===== config.mk =====
export PLATFORM = asap7
export DESIGN_NAME = bus8085_responder
export DESIGN_NICKNAME = d
export VERILOG_FILES = /design/src/rtl/bus8085_pkg.sv /design/src/rtl/bus8085_wait_ctr.sv /design/src/rtl/bus8085_responder.sv
export SDC_FILE = /design/constraint.sdc
export NUM_CORES = 1
export LEC_CHECK = 0
export ABC_AREA = 0
export BUFFER_PORTS_ARGS = -buffer_cell BUFx2_ASAP7_75t_R
export CORE_ASPECT_RATIO = 0.5
export CORE_MARGIN = 2
export CORE_UTILIZATION = 53
export CORNER = BC
export DETAILED_ROUTE_END_ITERATION = 6
export GPL_ROUTABILITY_DRIVEN = 0
export HOLD_SLACK_MARGIN = 2.0
export PLACE_DENSITY_LB_ADDON = 0.15
export SYNTH_ARGS = -nofsm -noshare
export SYNTH_HDL_FRONTEND = slang
export SYNTH_HIERARCHICAL = 1
export SYNTH_MINIMUM_KEEP_SIZE = 0
export SYNTH_SLANG_ARGS = --single-unit

===== constraint.sdc =====
# times in ps, capacitances in fF
create_clock -name phi1 -period 295 [get_ports phi1]
set_input_delay 73.75 -clock phi1 [delete_from_list [all_inputs] [get_ports phi1]]
set_output_delay 73.75 -clock phi1 [all_outputs]
set_load 5 [all_outputs]

===== src/rtl/bus8085_pkg.sv =====
// Shared types and constants for the 8085 bus responder.
//   state_e      : responder cycle-tracking states
//   CYC_*        : S1/S0 status encodings latched at ALE
//   addr_select  : decides whether a cycle latched at ALE targets this slave
package bus8085_pkg;

  typedef enum logic [2:0] {
    ST_IDLE    = 3'd0,
    ST_ARMED   = 3'd1,
    ST_RD_WAIT = 3'd2,
    ST_RD_HOLD = 3'd3,
    ST_WR_WAIT = 3'd4,
    ST_WR_HOLD = 3'd5,
    ST_DRAIN   = 3'd6
  } state_e;

  localparam logic [1:0] CYC_HALT  = 2'b00;
  localparam logic [1:0] CYC_WRITE = 2'b01;
  localparam logic [1:0] CYC_READ  = 2'b10;
  localparam logic [1:0] CYC_FETCH = 2'b11;

  // Halt cycles never select; IO cycles select only when IO decoding is enabled.
  function automatic logic addr_select(input logic [15:0] addr,
                                       input logic [15:0] base,
                                       input logic [15:0] mask,
                                       input logic [1:0]  cyc,
                                       input logic        io,
                                       input logic        io_en);
    return ((addr & mask) == base) && (cyc != CYC_HALT) && (io_en || !io);
  endfunction

endpackage


===== src/rtl/bus8085_wait_ctr.sv =====
// Wait-state counter for the bus responder.
//   clk, rst : clock and asynchronous active-high reset
//   load     : load WAIT_STATES (takes priority over dec)
//   dec      : decrement, saturating at zero
//   zero     : counter currently holds zero
module bus8085_wait_ctr #(
  parameter int WAIT_STATES = 0
) (
  input  logic clk,
  input  logic rst,
  input  logic load,
  input  logic dec,
  output logic zero
);

  localparam int CW = (WAIT_STATES < 1) ? 1 : $clog2(WAIT_STATES + 1);

  logic [CW-1:0] cnt_q;
  logic [CW-1:0] cnt_d;

  always_comb begin
    cnt_d = cnt_q;
    if (load) begin
      cnt_d = CW'(WAIT_STATES);
    end else if (dec && (cnt_q != '0)) begin
      cnt_d = cnt_q - CW'(1);
    end
  end

  always_ff @(posedge clk or posedge rst) begin
    if (rst) begin
      cnt_q <= '0;
    end else begin
      cnt_q <= cnt_d;
    end
  end

  assign zero = (cnt_q == '0);

endmodule


===== src/rtl/bus8085_responder.sv =====
// Slave endpoint of the 8085 multiplexed bus.
// Latches the address/status at ALE, turns RD#/WR# strobes into single-cycle
// requests to a backing store, holds READY low until both the minimum wait
// count has elapsed and the store has answered, then drives read data on AD.
//   phi1, reset          : clock, asynchronous active-high reset
//   ale, ad_in, a_hi     : address latch enable, AD7..0 (addr / wdata), A15..8
//   rd_n, wr_n           : active-low strobes
//   io_m_n, s1, s0       : cycle qualification
//   ad_out, ad_oe, ready : read data, AD drive enable, READY to CPU
//   req_*                : backing-store request (pulse, space, address, data)
//   rsp_valid, rsp_rdata : backing-store completion
//   cyc_type             : {s1,s0} latched at ALE
//   bus_err              : single-cycle protocol error pulse
module bus8085_responder
  import bus8085_pkg::*;
#(
  parameter int          WAIT_STATES = 0,
  parameter logic [15:0] BASE_ADDR   = 16'h0000,
  parameter logic [15:0] ADDR_MASK   = 16'h0000,
  parameter logic        IO_EN       = 1'b1
) (
  input  logic        phi1,
  input  logic        reset,
  input  logic        ale,
  input  logic [7:0]  ad_in,
  input  logic [7:0]  a_hi,
  input  logic        rd_n,
  input  logic        wr_n,
  input  logic        io_m_n,
  input  logic        s1,
  input  logic        s0,
  output logic [7:0]  ad_out,
  output logic        ad_oe,
  output logic        ready,
  output logic        req_rd,
  output logic        req_wr,
  output logic        req_io,
  output logic [15:0] req_addr,
  output logic [7:0]  req_wdata,
  input  logic        rsp_valid,
  input  logic [7:0]  rsp_rdata,
  output logic [1:0]  cyc_type,
  output logic        bus_err
);

  state_e      state_q,     state_d;
  logic        ready_q,     ready_d;
  logic        ad_oe_q,     ad_oe_d;
  logic [7:0]  ad_out_q,    ad_out_d;
  logic        req_rd_q,    req_rd_d;
  logic        req_wr_q,    req_wr_d;
  logic        req_io_q,    req_io_d;
  logic [15:0] req_addr_q,  req_addr_d;
  logic [7:0]  req_wdata_q, req_wdata_d;
  logic [1:0]  cyc_type_q,  cyc_type_d;
  logic        bus_err_q,   bus_err_d;
  logic        rsp_seen_q,  rsp_seen_d;
  logic [7:0]  rdata_q,     rdata_d;

  logic ctr_load;
  logic ctr_dec;
  logic cnt_zero;
  logic sel;
  logic rsp_any;

  bus8085_wait_ctr #(
    .WAIT_STATES(WAIT_STATES)
  ) u_wait_ctr (
    .clk  (phi1),
    .rst  (reset),
    .load (ctr_load),
    .dec  (ctr_dec),
    .zero (cnt_zero)
  );

  always_comb begin
    state_d     = state_q;
    ready_d     = ready_q;
    ad_oe_d     = ad_oe_q;
    ad_out_d    = ad_out_q;
    req_rd_d    = 1'b0;
    req_wr_d    = 1'b0;
    req_io_d    = req_io_q;
    req_addr_d  = req_addr_q;
    req_wdata_d = req_wdata_q;
    cyc_type_d  = cyc_type_q;
    bus_err_d   = 1'b0;
    rsp_seen_d  = rsp_seen_q;
    rdata_d     = rdata_q;
    ctr_load    = 1'b0;
    ctr_dec     = (state_q == ST_RD_WAIT) || (state_q == ST_WR_WAIT);
    sel         = addr_select({a_hi, ad_in}, BASE_ADDR, ADDR_MASK, {s1, s0}, io_m_n, IO_EN);
    // A response may have been captured earlier or may be arriving right now.
    rsp_any     = rsp_seen_q | rsp_valid;

    if (!rd_n && !wr_n) begin
      // Both strobes low is illegal in every state: abandon whatever was in flight.
      bus_err_d = 1'b1;
      state_d   = ST_IDLE;
      ad_oe_d   = 1'b0;
      ready_d   = 1'b1;
    end else begin
      case (state_q)
        ST_IDLE, ST_ARMED: begin
          if (ale) begin
            // Latched state only changes for cycles that target us, so
            // req_addr keeps the last served address across foreign cycles.
            if (sel) begin
              req_addr_d = {a_hi, ad_in};
              req_io_d   = io_m_n;
              cyc_type_d = {s1, s0};
              state_d    = ST_ARMED;
            end else begin
              state_d    = ST_IDLE;
            end
          end else if ((state_q == ST_ARMED) && !rd_n) begin
            req_rd_d   = 1'b1;
            ready_d    = 1'b0;
            ctr_load   = 1'b1;
            rsp_seen_d = 1'b0;
            state_d    = ST_RD_WAIT;
          end else if ((state_q == ST_ARMED) && !wr_n) begin
            req_wdata_d = ad_in;
            req_wr_d    = 1'b1;
            ready_d     = 1'b0;
            ctr_load    = 1'b1;
            rsp_seen_d  = 1'b0;
            state_d     = ST_WR_WAIT;
          end
        end

        ST_RD_WAIT, ST_WR_WAIT: begin
          if (rsp_valid && !rsp_seen_q) begin
            rsp_seen_d = 1'b1;
            rdata_d    = rsp_rdata;
          end
          if ((state_q == ST_RD_WAIT) ? rd_n : wr_n) begin
            // CPU gave up on the cycle. If the store already answered there is
            // nothing left to swallow; otherwise drain its late response.
            ready_d = 1'b1;
            ad_oe_d = 1'b0;
            state_d = rsp_any ? ST_IDLE : ST_DRAIN;
          end else if (cnt_zero && rsp_any) begin
            ready_d = 1'b1;
            if (state_q == ST_RD_WAIT) begin
              ad_out_d = rsp_seen_q ? rdata_q : rsp_rdata;
              ad_oe_d  = 1'b1;
              state_d  = ST_RD_HOLD;
            end else begin
              state_d  = ST_WR_HOLD;
            end
          end
        end

        ST_RD_HOLD: begin
          if (rd_n) begin
            ad_oe_d = 1'b0;
            state_d = ST_IDLE;
          end
        end

        ST_WR_HOLD: begin
          if (wr_n) begin
            state_d = ST_IDLE;
          end
        end

        ST_DRAIN: begin
          // A new cycle cannot start while the store still owes a response.
          if (ale) begin
            bus_err_d = 1'b1;
          end
          if (rsp_valid) begin
            state_d = ST_IDLE;
          end
        end

        default: begin
          state_d = ST_IDLE;
        end
      endcase
    end
  end

  always_ff @(posedge phi1 or posedge reset) begin
    if (reset) begin
      state_q     <= ST_IDLE;
      ready_q     <= 1'b1;
      ad_oe_q     <= 1'b0;
      ad_out_q    <= '0;
      req_rd_q    <= 1'b0;
      req_wr_q    <= 1'b0;
      req_io_q    <= 1'b0;
      req_addr_q  <= '0;
      req_wdata_q <= '0;
      cyc_type_q  <= '0;
      bus_err_q   <= 1'b0;
      rsp_seen_q  <= 1'b0;
      rdata_q     <= '0;
    end else begin
      state_q     <= state_d;
      ready_q     <= ready_d;
      ad_oe_q     <= ad_oe_d;
      ad_out_q    <= ad_out_d;
      req_rd_q    <= req_rd_d;
      req_wr_q    <= req_wr_d;
      req_io_q    <= req_io_d;
      req_addr_q  <= req_addr_d;
      req_wdata_q <= req_wdata_d;
      cyc_type_q  <= cyc_type_d;
      bus_err_q   <= bus_err_d;
      rsp_seen_q  <= rsp_seen_d;
      rdata_q     <= rdata_d;
    end
  end

  assign ad_out    = ad_out_q;
  assign ad_oe     = ad_oe_q;
  assign ready     = ready_q;
  assign req_rd    = req_rd_q;
  assign req_wr    = req_wr_q;
  assign req_io    = req_io_q;
  assign req_addr  = req_addr_q;
  assign req_wdata = req_wdata_q;
  assign cyc_type  = cyc_type_q;
  assign bus_err   = bus_err_q;

endmodule

* Word-level counts from Yosys, hierarchy flattened
Cells that the tools add are included.
** Word-level totals
- Register bits :: 53
- Logic and storage cells :: 112
- Input bits :: 33
- Output and inout port bits :: 40
** Cells by class
- Eq/ne operators :: 17
- Muxes and demuxes :: 48
- Add/subtract/negate cells :: 1
- Reduce and logical (&&, ||, !) cells :: 26
- Bitwise logic cells :: 6
** Operators by type and width (count)
- two-way mux 3 bit :: 11
- two-way mux 1 bit :: 32
- AND reduction 5 bit :: 4
- inequality test 3 bit (second input constant) :: 5
- one-hot mux 3 bit (5 select lines) :: 1
- inequality test 4 bit (second input constant) :: 3
- AND reduction 4 bit :: 3
- == test 3 bit (second input constant) :: 3
- two-way mux 8 bit :: 1
- == test 3 x 2 -> 1 bit (second input constant) :: 2
- logical AND 1 bit :: 6
- one-hot mux 1 bit (2 select lines) :: 3
- nonzero test 2 bit :: 3
- nonzero test 3 bit :: 2
- inequality test 5 bit (second input constant) :: 1
- inverter 1 bit :: 5
- inequality test 2 bit (second input constant) :: 2
- OR reduction 2 bit :: 2
- == test 3 x 1 -> 1 bit (second input constant) :: 1
- zero test 1 bit :: 3
- zero test 3 bit :: 1
- AND reduction 3 bit :: 1
- logical OR 1 bit :: 1
- bitwise OR 1 bit :: 1
- subtractor 1 bit (second input constant) :: 1

* Logic depth before layout (Yosys ltp)
Gate-level depths: netlist of run 1.
- Depth after elaboration :: 8
- Gate-level depth with buffers :: 8
- Gate-level depth less buffers :: 5

* By module
The synthesis of run 1 kept the hierarchy.
** Modules (own cells, without submodules)
- bus8085_responder :: sequential area each 19.712 um2, cells an instance 280, area an instance 40.022 um2, times used 1
- bus8085_wait_ctr :: sequential area each 0.379 um2, cells an instance 4, area an instance 0.758 um2, times used 1

* Worst setup path before layout of run 1
OpenSTA, ideal clock, no wires.
- Path type :: input-to-reg
- Start point :: input rd_n
- End point :: register rdata_q[0]
- Slack :: 89.9 ps
- Library setup time :: 14.6 ps
- Cell stages on the path :: 7
- Data arrival time :: 190.5 ps
- Required time :: 280.4 ps
- Buffers on the path :: 2
- Cells stage by stage :: BUFx6f > OR2x2 > AND3x4 > NAND3x2 > BUFx6f > NAND2x1 > OA21x2
** Between the ends
- Longest elaborated chain between the ends :: 4
** Ends and longest elaborated chain
- from (decl) :: RTL line bus8085_responder.sv:27 : input logic rd_n,
- zero test 1 bit :: RTL line bus8085_responder.sv:96 : if (!rd_n && !wr_n) begin
- logical AND 1 bit :: RTL line bus8085_responder.sv:96
- inverter 1 bit (no line)
- AND reduction 3 bit (no line)
- to (signal assigned) :: RTL line bus8085_responder.sv:213 : rdata_q <= rdata_d;
- to (decl) :: RTL line bus8085_responder.sv:58 : logic [7:0] rdata_q, rdata_d;
No other way between the ends.
A chain may end at the register's enable or synchronous reset.

* Final worst setup path of run 1
- Start point :: register state_q[1]
- End point :: register state_q[0]
** Between the ends
- Longest elaborated chain between the ends :: 6
- Elaborated cells on any way between the ends :: 23
- Classes of those cells :: eq/ne: 11; mux: 6; reduce/logical: 6
** Ends and longest elaborated chain
- from (decl) :: RTL line bus8085_responder.sv:46 : state_e state_q, state_d;
- from (signal assigned) :: RTL line bus8085_responder.sv:201 : state_q <= state_d;
- == test 3 x 1 -> 1 bit :: RTL line bus8085_responder.sv:103, bus8085_responder.sv:116, bus8085_responder.sv:122
- logical AND 1 bit :: RTL line bus8085_responder.sv:116 : end else if ((state_q == ST_ARMED) && !rd_n) begin
- two-way mux 3 bit :: RTL line bus8085_responder.sv:116
- two-way mux 3 bit :: RTL line bus8085_responder.sv:105 : if (ale) begin
- one-hot mux 3 bit (5 select lines) :: RTL line bus8085_responder.sv:103 : case (state_q)
- two-way mux 3 bit :: RTL line bus8085_responder.sv:96
Parallel ways exist; a longest one is shown, timed or not.

==> results of run 1 <==
==> registers in the layout, indices dropped and copies added (netlist names) <==
register          flops
u_wait_ctr/cnt_q      1
rsp_seen_q            1
req_addr             16
ready                 1
ad_oe                 1
cyc_type              2
rdata_q               8
ad_out                8
req_wdata             8
req_rd                1
req_wr                1
bus_err               1
req_io                1
state_q               3
==> power by group through the flow <==
stage	clock network, µW	logic, µW	registers, µW
after detailed placement	0	813	536
after CTS	150	817	527
after floorplan	0	680	516
after global placement	0	808	533
final	148	810	526
after global routing	157	844	534
==> Yosys cell counts, types with 3 or more instances <==
master / instances / area [µm²]
AND2x2: 4 / 0.3499
AND3x1: 3 / 0.2624
AO21x1: 33 / 2.887
AOI21x1: 3 / 0.3499
BUFx2: 8 / 0.5832
BUFx6f: 6 / 0.8748
DFFASRHQNx1: 53 / 20.09
INVx1: 48 / 2.100
NAND2x1: 21 / 1.837
NOR2x1: 9 / 0.7873
OA21x2: 50 / 5.103
OAI21x1: 3 / 0.3499
OR2x2: 12 / 1.050
OR4x1: 5 / 0.5103
==> stage by stage <==
step | power [µW] | worst slack, ps | hold slack (ps)
2_1_floorplan | 1197 | 82.93 | 38.15
3_3_place_gp | 1341 | 60.52 | 39.70
3_5_place_dp | 1350 | 57.56 | 40.36
4_1_cts | 1493 | 72.71 | 22.64
5_1_grt | 1534 | 64.10 | 21.33
6_report | 1484 | 69.28 | 23.40
==> kinds of logic after synthesis <==
logic type / synth area share (%)
AO/OA/AOI/OAI: 23.95
buffers and inverters: 10.08
AND/OR/NAND/NOR: 15.73
flip-flops: 49.27
other: 0.2145
XOR/XNOR: 0.4290
adder cells (fa/ha/maj): 0.3218
==> path summary, 6_finish.rpt <==
| kind | from | to | slack [ps] | cells after the start |
|---|---|---|---|---|
| max in group asynchronous | reset | ad_out[3]$_DFFE_PP0P_ | 168 | 3 |
| setup / recovery | state_q[1]$_DFFE_PP0P_ | state_q[0]$_DFFE_PP0P_ | 69 | 5 |
| setup reg to reg | state_q[1]$_DFFE_PP0P_ | state_q[0]$_DFFE_PP0P_ | 69 | 5 |
| min in group phi1 | a_hi[6] | req_addr[14]$_DFFE_PP0P_ | 41 | 2 |
| hold reg to reg | ready$_DFFE_PP1P_ | ready$_DFFE_PP1P_ | 41 | 1 |
| hold / removal | reset | u_wait_ctr/cnt_q$_DFFE_PP0P_ | 23 | 2 |
==> critical path, stage by stage, from the launching register on <==
cell and delay (ps):
DFFASRHQNx1 74, NAND2x1 29, NOR2x1 17, NAND2x1 53
AND4x1 38, AOI21x1 7
==> per-layer routing <==
metal  GRT usage [%]  vias to the layer above  routed length (µm)
M5             2.652                        0                  60
M2             13.09                     1533                 301
M7                 0                        -                   0
M6                 0                        0                   0
M4             4.266                       46                 122
M1                 -                     1103                   -
M3             10.93                      209                 369
==> cells in the final DEF (no fill, tap or decap), drive strengths merged <==
cell type	n
OAI21	3
BUF	84
AND3	4
AND4	3
OR5	1
AOI21	3
AO32	1
INV	54
AOI211	1
NAND3	2
OAI22	1
AND2	4
TIEHI	53
AO31	1
NAND2	21
OA21	50
OR3	1
OR4	5
AO221	1
DFFASRHQN	53
OA33	1
AO21	34
XOR2	1
NOR2	10
NOR3	1
MAJ	1
OR2	12
==> cell type report <==
type | instances | area share [%]
clock inverter | 2 | 0.3256
clock buffer | 6 | 1.391
tie | 53 | 4.707
sequential | 53 | 40.79
inverter | 52 | 4.855
multi-input combinational | 162 | 33.48
tap | 44 | 2.605
timing repair buffer | 78 | 11.84
==> flow_summary.yaml, run 1 <==
die:
  die_area_um2: 167.4
  top_level_ports: 73
  rows: 22
  die_height_um: 10.20
  initial_utilization_pct: 55.76
  fp.dieW_um: 16.41
  core-area_um2: 73.13
route:
  drt_iter0_drc: 63
  drc: 0
  drt-total-wl_um: 854
  detail_route.vias_per_cell: 6.424
  dr.pass1.iters: 4
  vias: 2891
  ant_nets: 0
  routedWlPerCell_um: 1.898
yosys:
  ys_types: 37
  ys_seq_elements: 53
  synth_ff_type: "DFFASRHQNx1"
  synth.avg_cell_area_um2: 0.1436
  async_reset_ff_share_pct: 100.0
  netlist_instances: 284
  yosys_warnings: 33
  synth_area_um2: 40.78
  ys_seq_area_share_pct: 49.27
global_routing:
  grt_overflow: 0
  grt_pass1_vias: 2719
  grt_usage_pct: 6.247
  grt_max_degree: 22
  grt_pass1_wl_um: 1330
pwr:
  powerDensity_nw_per_um2: 30140
  p_sw_share_pct: 41.17
  p_clk_share_pct: 10.0
  switchingPower_uw: 611.1
  pwr-share-seq_pct: 35.5
  ir_worst_vdd_mv: 10.53
  leakage_uw: 0.02341
  combPwrFrac_pct: 54.6
  internal-power_uw: 873.3
sta:
  tightest_slew_ps: 137.0
  fin_crit_ps: 225.7
  hold_viol_final: 0
  fmax_mhz: 4430
  drv_slew: 0
  rsz0062_at_grt: "no"
  slew_headroom_pct: 57.20
  min_period_over_period_pct: 76.52
  fin_setup_tns_ps: 0
  fin_worst_skew_ps: 2.590
  setup_violations: 0
flow_run:
  cap_violations: 0
cts:
  htree_levels: 2
  path_clk_slew_ps: 21
  clk_path_buf_depth: 2
  postCtsHoldBufs: 0
  cts_tree: "built"
  cts_inserted_buffers: 5
  cts_setup_buffers: 0
  post_cts_resized: 0
  clkSinkCount: 53
  clk_latency_ps: 44
  cts_root_buf: "BUFx4"
final_layout:
  stdcell_count: 450
  antennaDiodeCount: 0
  drive_gt1_share_pct: 40.89
  regArea_um2: 20.09
  fin_util_pct: 67.34
  finish.instance_area_um2: 49.25
  syn_to_final_growth_pct: 20.77
  nets: 438
  fillers: 404
  multi_input_area_um2: 16.49
worst_setup_path:
  cp.required_ps: 336
  crit_type: "reg -> reg"
  cp_max_fo: 20
  arrival_ps: 266
  critPathCaptureType: "flop"
  crit_path_start_kind: "flop"
placed_design:
  dp_hpwl_um: 660.4
  dp.cells: 442
  dpl-instance-area_um2: 48.41
  portBuffers: 72
hold_path:
  holdCritPathClass: "in -> async"
status:
  outcome: "completed"
No activity file was read; power rests on OpenSTA's default activity.
==> inputs of run 2 (changes only) <==
--- a/config.mk
+++ b/config.mk
@@ -5,11 +5,11 @@
 export SDC_FILE = /design/constraint.sdc
 export NUM_CORES = 1
 export LEC_CHECK = 0
-export ABC_AREA = 0
+export ABC_AREA = 1
 export BUFFER_PORTS_ARGS = -buffer_cell BUFx2_ASAP7_75t_R
 export CORE_ASPECT_RATIO = 0.5
 export CORE_MARGIN = 2
-export CORE_UTILIZATION = 53
+export CORE_UTILIZATION = 50
 export CORNER = BC
 export DETAILED_ROUTE_END_ITERATION = 6
 export GPL_ROUTABILITY_DRIVEN = 0
==> constraint.sdc (replaced) <==
# times in ps, capacitances in fF
create_clock -name phi1 -period 181 [get_ports phi1]
set_input_delay 45.25 -clock phi1 [delete_from_list [all_inputs] [get_ports phi1]]
set_output_delay 45.25 -clock phi1 [all_outputs]
set_load 5 [all_outputs]
==> flow_summary.yaml, run 2 <==
die:
  die_area_um2: 180.9
  initial_utilization_pct: 53.07
  core-area_um2: 81.15
  top_level_ports: 73
  rows: 23
  die_height_um: 10.56
  fp.dieW_um: 17.13
final_layout:
  final_common_cell: "BUFx2"
  fin_util_pct: 66.83
  nets: 490
  antennaDiodeCount: 0
  largest_reg_flops: 16
  drive_gt1_share_pct: 36.03
  mostFrequentLayoutCells: "BUFx2, INVx1, DFFASRHQNx1, TIEHIx1, NAND2x1"
  syn_to_final_growth_pct: 25.93
  finish.instance_area_um2: 54.24
  fillers: 447
worst_setup_path:
  reg2reg_to: "rdata_q[0]$_DFFE_PP0P_"
  r2r-start: "state_q[2]$_DFFE_PP0P_"
  regToRegSetupSlack_ps: -7
  crit_path_start_kind: "flop"
  crit_type: "reg -> reg"
  arrival_ps: 220
  cp_max_fo: 16
  critPathCaptureType: "flop"
  r2r_cells: 7
  cp.required_ps: 213
hold_path:
  holdCritPathClass: "in -> async"
cts:
  clkSinkCount: 53
  cts_root_buf: "BUFx4"
  cts_inserted_buffers: 5
  clk_path_buf_depth: 2
  htree_levels: 2
  clk_latency_ps: 44
  path_clk_slew_ps: 21
  cts_tree: "built"
placed_design:
  portBuffers: 72
  dp_hpwl_um: 720
  dp_slack_ps: -7.767
  dpl-instance-area_um2: 52.12
sta:
  drv_slew: 0
  fin_crit_ps: 187.5
  rsz0062_at_grt: "yes"
  fin_worst_skew_ps: 2.602
  min_period_over_period_pct: 103.6
  setup_ws_ps: -6.526
  fin_setup_tns_ps: -109.2
  slew_headroom_pct: 76.59
  tightest_slew_ps: 74.90
  setup_violations: 27
  hold_viol_final: 0
  fmax_mhz: 5333
route:
  vias: 3199
  ant_nets: 0
  routedWlPerCell_um: 1.911
  drt-total-wl_um: 963
  drt_iter0_drc: 69
  detail_route.vias_per_cell: 6.347
  dr.pass1.iters: 2
  drc: 0
yosys:
  yosys_warnings: 33
  ys_seq_elements: 53
  async_reset_ff_share_pct: 100.0
  synth.area.top_cells: "DFFASRHQNx1, NAND2x1, OA21x2, NOR2x1, INVx1"
  synth_area_um2: 43.07
  synthMostInstantiatedCell: "INVx1"
  synth.avg_cell_area_um2: 0.1398
  ys_seq_area_share_pct: 46.65
  synth_ff_type: "DFFASRHQNx1"
  synth_top_area_share_pct: 46.65
  ys_types: 29
  netlist_instances: 308
  synth_common_cells: "INVx1, DFFASRHQNx1, NAND2x1, NOR2x1, OA21x2"
  yosysTopAreaCell: "DFFASRHQNx1"
flow_run:
  cap_violations: 0
global_routing:
  m3_usage_pct: 12.41
  grt_usage_pct: 6.251
  grt_use_m4_pct: 1.849
  grt_pass1_vias: 2957
  grt_max_degree: 23
  grt_busiest_layer: "M2"
  grt_pass1_wl_um: 1478
  use_m2_pct: 13.78
  grt_overflow: 0
pwr:
  power.total_uw: 2538
  ir_worst_vdd_mv: 16.90
  powerDensity_nw_per_um2: 46800
  leakage_uw: 0.02856
status:
  outcome: "complete, but fails checks"
  failed_checks: "setup timing"
-- run 2: cell count changes after synthesis, moves of 3 or more --
cell,before,now
AO21x1,33,24
AOI21x1,3,9
BUFx2,8,3
BUFx6f,6,9
INVx1,48,57
NAND2x1,21,40
NAND2x2,0,3
NAND3x1,1,6
NOR2x1,9,33
OA21x2,50,29
OAI21x1,3,13
OR2x2,12,0
OR4x1,5,2
-- run 2: power by group --
part / internal [µW] / switching, µW / total [µW]
Sequential: 721 / 153 / 874
Clock: 116 / 147 / 262
Combinational: 615 / 787 / 1400
Total: 1450 / 1090 / 2540
-- run 2: final cells by class --
type	count	area [µm²]	share of cell area (%)
Timing Repair Buffer	108	8.821	16.26
Clock buffer	7	0.8165	1.505
Tap cell	46	1.341	2.473
Sequential cell	53	20.09	37.04
Inverter	60	2.712	5.000
Clock inverter	1	0.1021	0.1882
Multi-Input combinational cell	176	18.04	33.25
Tie cell	53	2.318	4.274
-- run 2: timing repair --
item | 4_1_cts | 5_1_grt
setup buffers | 5 | 2
hold endpoints to repair | 1 | 0
hold buffers | 1 | 0
pin swaps | 5 | 2
cloned | 1 | 3
endpoints found under the setup margin | 20 | 37
gates resized for setup | 2 | 4
-- run 2: cell families (layout without fill, tap and decap cells) --
logic type,count (synthesis),in the layout,share of synthesized area [%]
simple gates,97,97,22.61
compound gates,79,79,18.82
buf+inv,77,176,11.71
flops,53,53,46.65
other cells,2,53,0.2031
-- run 2: worst max-delay path, cell delays in order (launching register included) --
cell and delay [ps]:
DFFASRHQNx1 48, BUFx3 20, NAND2x2 14, INVx3 8
OR5x1 31, BUFx6f 19, NAND2x1 12, OA21x2 17
-- run 2: worst max-delay path by stage --
stage | depth (start not counted) | end | slack (ps) | from
finish | 7 | rdata_q[0]$_DFFE_PP0P_ | -7 | state_q[2]$_DFFE_PP0P_
global placement | 6 | req_addr[10]$_DFFE_PP0P_ | -5 | rd_n
global route | 7 | rdata_q[3]$_DFFE_PP0P_ | -11 | state_q[2]$_DFFE_PP0P_
floorplan | 7 | rdata_q[7]$_DFFE_PP0P_ | -3 | wr_n
CTS | 8 | state_q[0]$_DFFE_PP0P_ | -3 | state_q[2]$_DFFE_PP0P_
detailed placement | 6 | req_addr[14]$_DFFE_PP0P_ | -8 | rd_n
-- run 2: routing by layer --
layer,wire [µm],part of all wire (%)
M7,0,0
M5,51,5.3
M2,362,38
M4,96,10
M3,453,47
M6,0,0
-- run 2: metrics by stage --
step | hold slack (ps) | std cells
2_1_floorplan | 31.15 | 359
3_3_place_gp | 39.10 | 484
3_5_place_dp | 40.04 | 484
4_1_cts | 7.571 | 499
5_1_grt | 6.877 | 504
6_report | 8.720 | 504
==> inputs of run 3 (changes only) <==
--- a/config.mk
+++ b/config.mk
@@ -8,8 +8,8 @@
 export ABC_AREA = 1
 export BUFFER_PORTS_ARGS = -buffer_cell BUFx2_ASAP7_75t_R
 export CORE_ASPECT_RATIO = 0.5
-export CORE_MARGIN = 2
-export CORE_UTILIZATION = 50
+export CORE_MARGIN = 3
+export CORE_UTILIZATION = 53
 export CORNER = BC
 export DETAILED_ROUTE_END_ITERATION = 6
 export GPL_ROUTABILITY_DRIVEN = 0
==> constraint.sdc (replaced) <==
# times in ps, capacitances in fF
create_clock -name phi1 -period 240 [get_ports phi1]
set_input_delay 60 -clock phi1 [delete_from_list [all_inputs] [get_ports phi1]]
set_output_delay 60 -clock phi1 [all_outputs]
set_load 5 [all_outputs]
==> flow_summary.yaml, run 3 (same netlist as run 2, synthesis figures left out) <==
cts:
  cts_tree: "built"
  post_cts_resized: 0
  clkSinkCount: 53
  clk_latency_ps: 43
  path_clk_slew_ps: 20
  cts_root_buf: "BUFx4"
  postCtsHoldBufs: 0
  cts_inserted_buffers: 5
  cts_setup_buffers: 0
  htree_levels: 2
  clk_path_buf_depth: 2
flow_run:
  cap_violations: 0
sta:
  setup_violations: 0
  tightest_slew_ps: 81.28
  min_period_over_period_pct: 86.84
  fmax_mhz: 4798
  hold_viol_final: 0
  fin_setup_tns_ps: 0
  slew_headroom_pct: 74.60
  fin_worst_skew_ps: 2.464
  drv_slew: 0
  rsz0062_at_grt: "no"
  fin_crit_ps: 208.4
die:
  die_height_um: 12.37
  top_level_ports: 73
  die_area_um2: 232.0
  rows: 22
  initial_utilization_pct: 57.14
  fp.dieW_um: 18.75
  core-area_um2: 75.38
route:
  wl_m4_um: 150
  wl_m3_um: 396
  drt-total-wl_um: 914
  vias: 2954
  drt_iter0_drc: 111
  ant_nets: 0
  drc: 0
  routedWlPerCell_um: 1.932
  dr.pass1.iters: 2
  wl_m2_um: 295
  detail_route.vias_per_cell: 6.245
final_layout:
  drive_gt1_share_pct: 30.77
  mostFrequentLayoutCells: "BUFx2, INVx1, DFFASRHQNx1, TIEHIx1, NAND2x1"
  antennaDiodeCount: 0
  largest_reg_flops: 16
  final_common_cell: "BUFx2"
  nets: 462
  fin_util_pct: 67.74
  finish.instance_area_um2: 51.06
  syn_to_final_growth_pct: 18.55
  stdcell_count: 473
pwr:
  powerDensity_nw_per_um2: 35450
  leakage_uw: 0.02492
  ir_worst_vdd_mv: 11.31
  power.total_uw: 1810
global_routing:
  grt_max_degree: 45
  grt_usage_pct: 4.834
  grt_overflow: 0
  grt_pass1_vias: 2778
  grt_pass1_wl_um: 1428
worst_setup_path:
  crit_type: "reg -> reg"
  crit_path_start_kind: "flop"
  critPathTopFamily: "simple AND/OR/NAND/NOR gates"
  path_buf_inv: 1
  cp_max_fo: 5
  cp_cell_sequence: "NAND2x2 > INVx3 > OR4x1 > OAI21x1 > OAI21x1 > NAND2x1"
  crit_top_cell: "OAI21x1"
  crit_slowest_cell: "DFFASRHQNx1"
  slowest_delay_ps: 66
  arrival_ps: 240
  critPathCaptureType: "flop"
  cp.required_ps: 271
hold_path:
  holdCritPathClass: "in -> async"
placed_design:
  dp.cells: 466
  dp_hpwl_um: 750.6
  dpl-instance-area_um2: 50.30
  portBuffers: 72
status:
  outcome: "completed"
run 3: metrics by stage:
stage                     hold WS (ps)  setup WS (ps)
after global placement           39.89          29.87
after global routing             8.276          24.19
final                            11.13          31.58
after detailed placement         40.16          27.72
after CTS                        10.17          32.86
after floorplan                  38.14          41.48
run 3: final cells by class:
class,count,area (µm²)
inverter,60,2.697
clock buffer,7,0.7582
multi-input combinational,176,17.85
tie,53,2.318
timing repair buffer,80,6.065
fill,431,24.32
sequential,53,20.09
tap,44,1.283
run 3: power by group:
group,total (µW),switching (µW),internal (µW)
clock,171,96.7,74.4
sequential,671,126,544
combinational,968,563,406
total,1810,786,1020
run 3: final timing paths:
check / slack, ps / end / from / cells past startpoint
worst max-delay path: 32 / state_q[1]$_DFFE_PP0P_ / state_q[1]$_DFFE_PP0P_ / 6
worst min-delay path: 11 / u_wait_ctr/cnt_q$_DFFE_PP0P_ / reset / 2
worst max register to register: 32 / state_q[1]$_DFFE_PP0P_ / state_q[1]$_DFFE_PP0P_ / 6
worst min register to register: 40 / ready$_DFFE_PP1P_ / ready$_DFFE_PP1P_ / 1
max in group asynchronous: 148 / req_addr[4]$_DFFE_PP0P_ / reset / 3
min in group phi1: 28 / req_wdata[3]$_DFFE_PP0P_ / ad_in[3] / 2
run 3: metal layers:
metal	vias to the layer above	share of wire, %	track usage (%)
M1	1136	-	-
M2	1582	32	9.274
M3	186	43	8.603
M4	50	16	3.747
M5	0	7.9	2.326
M6	0	0	0
M7	-	0	0
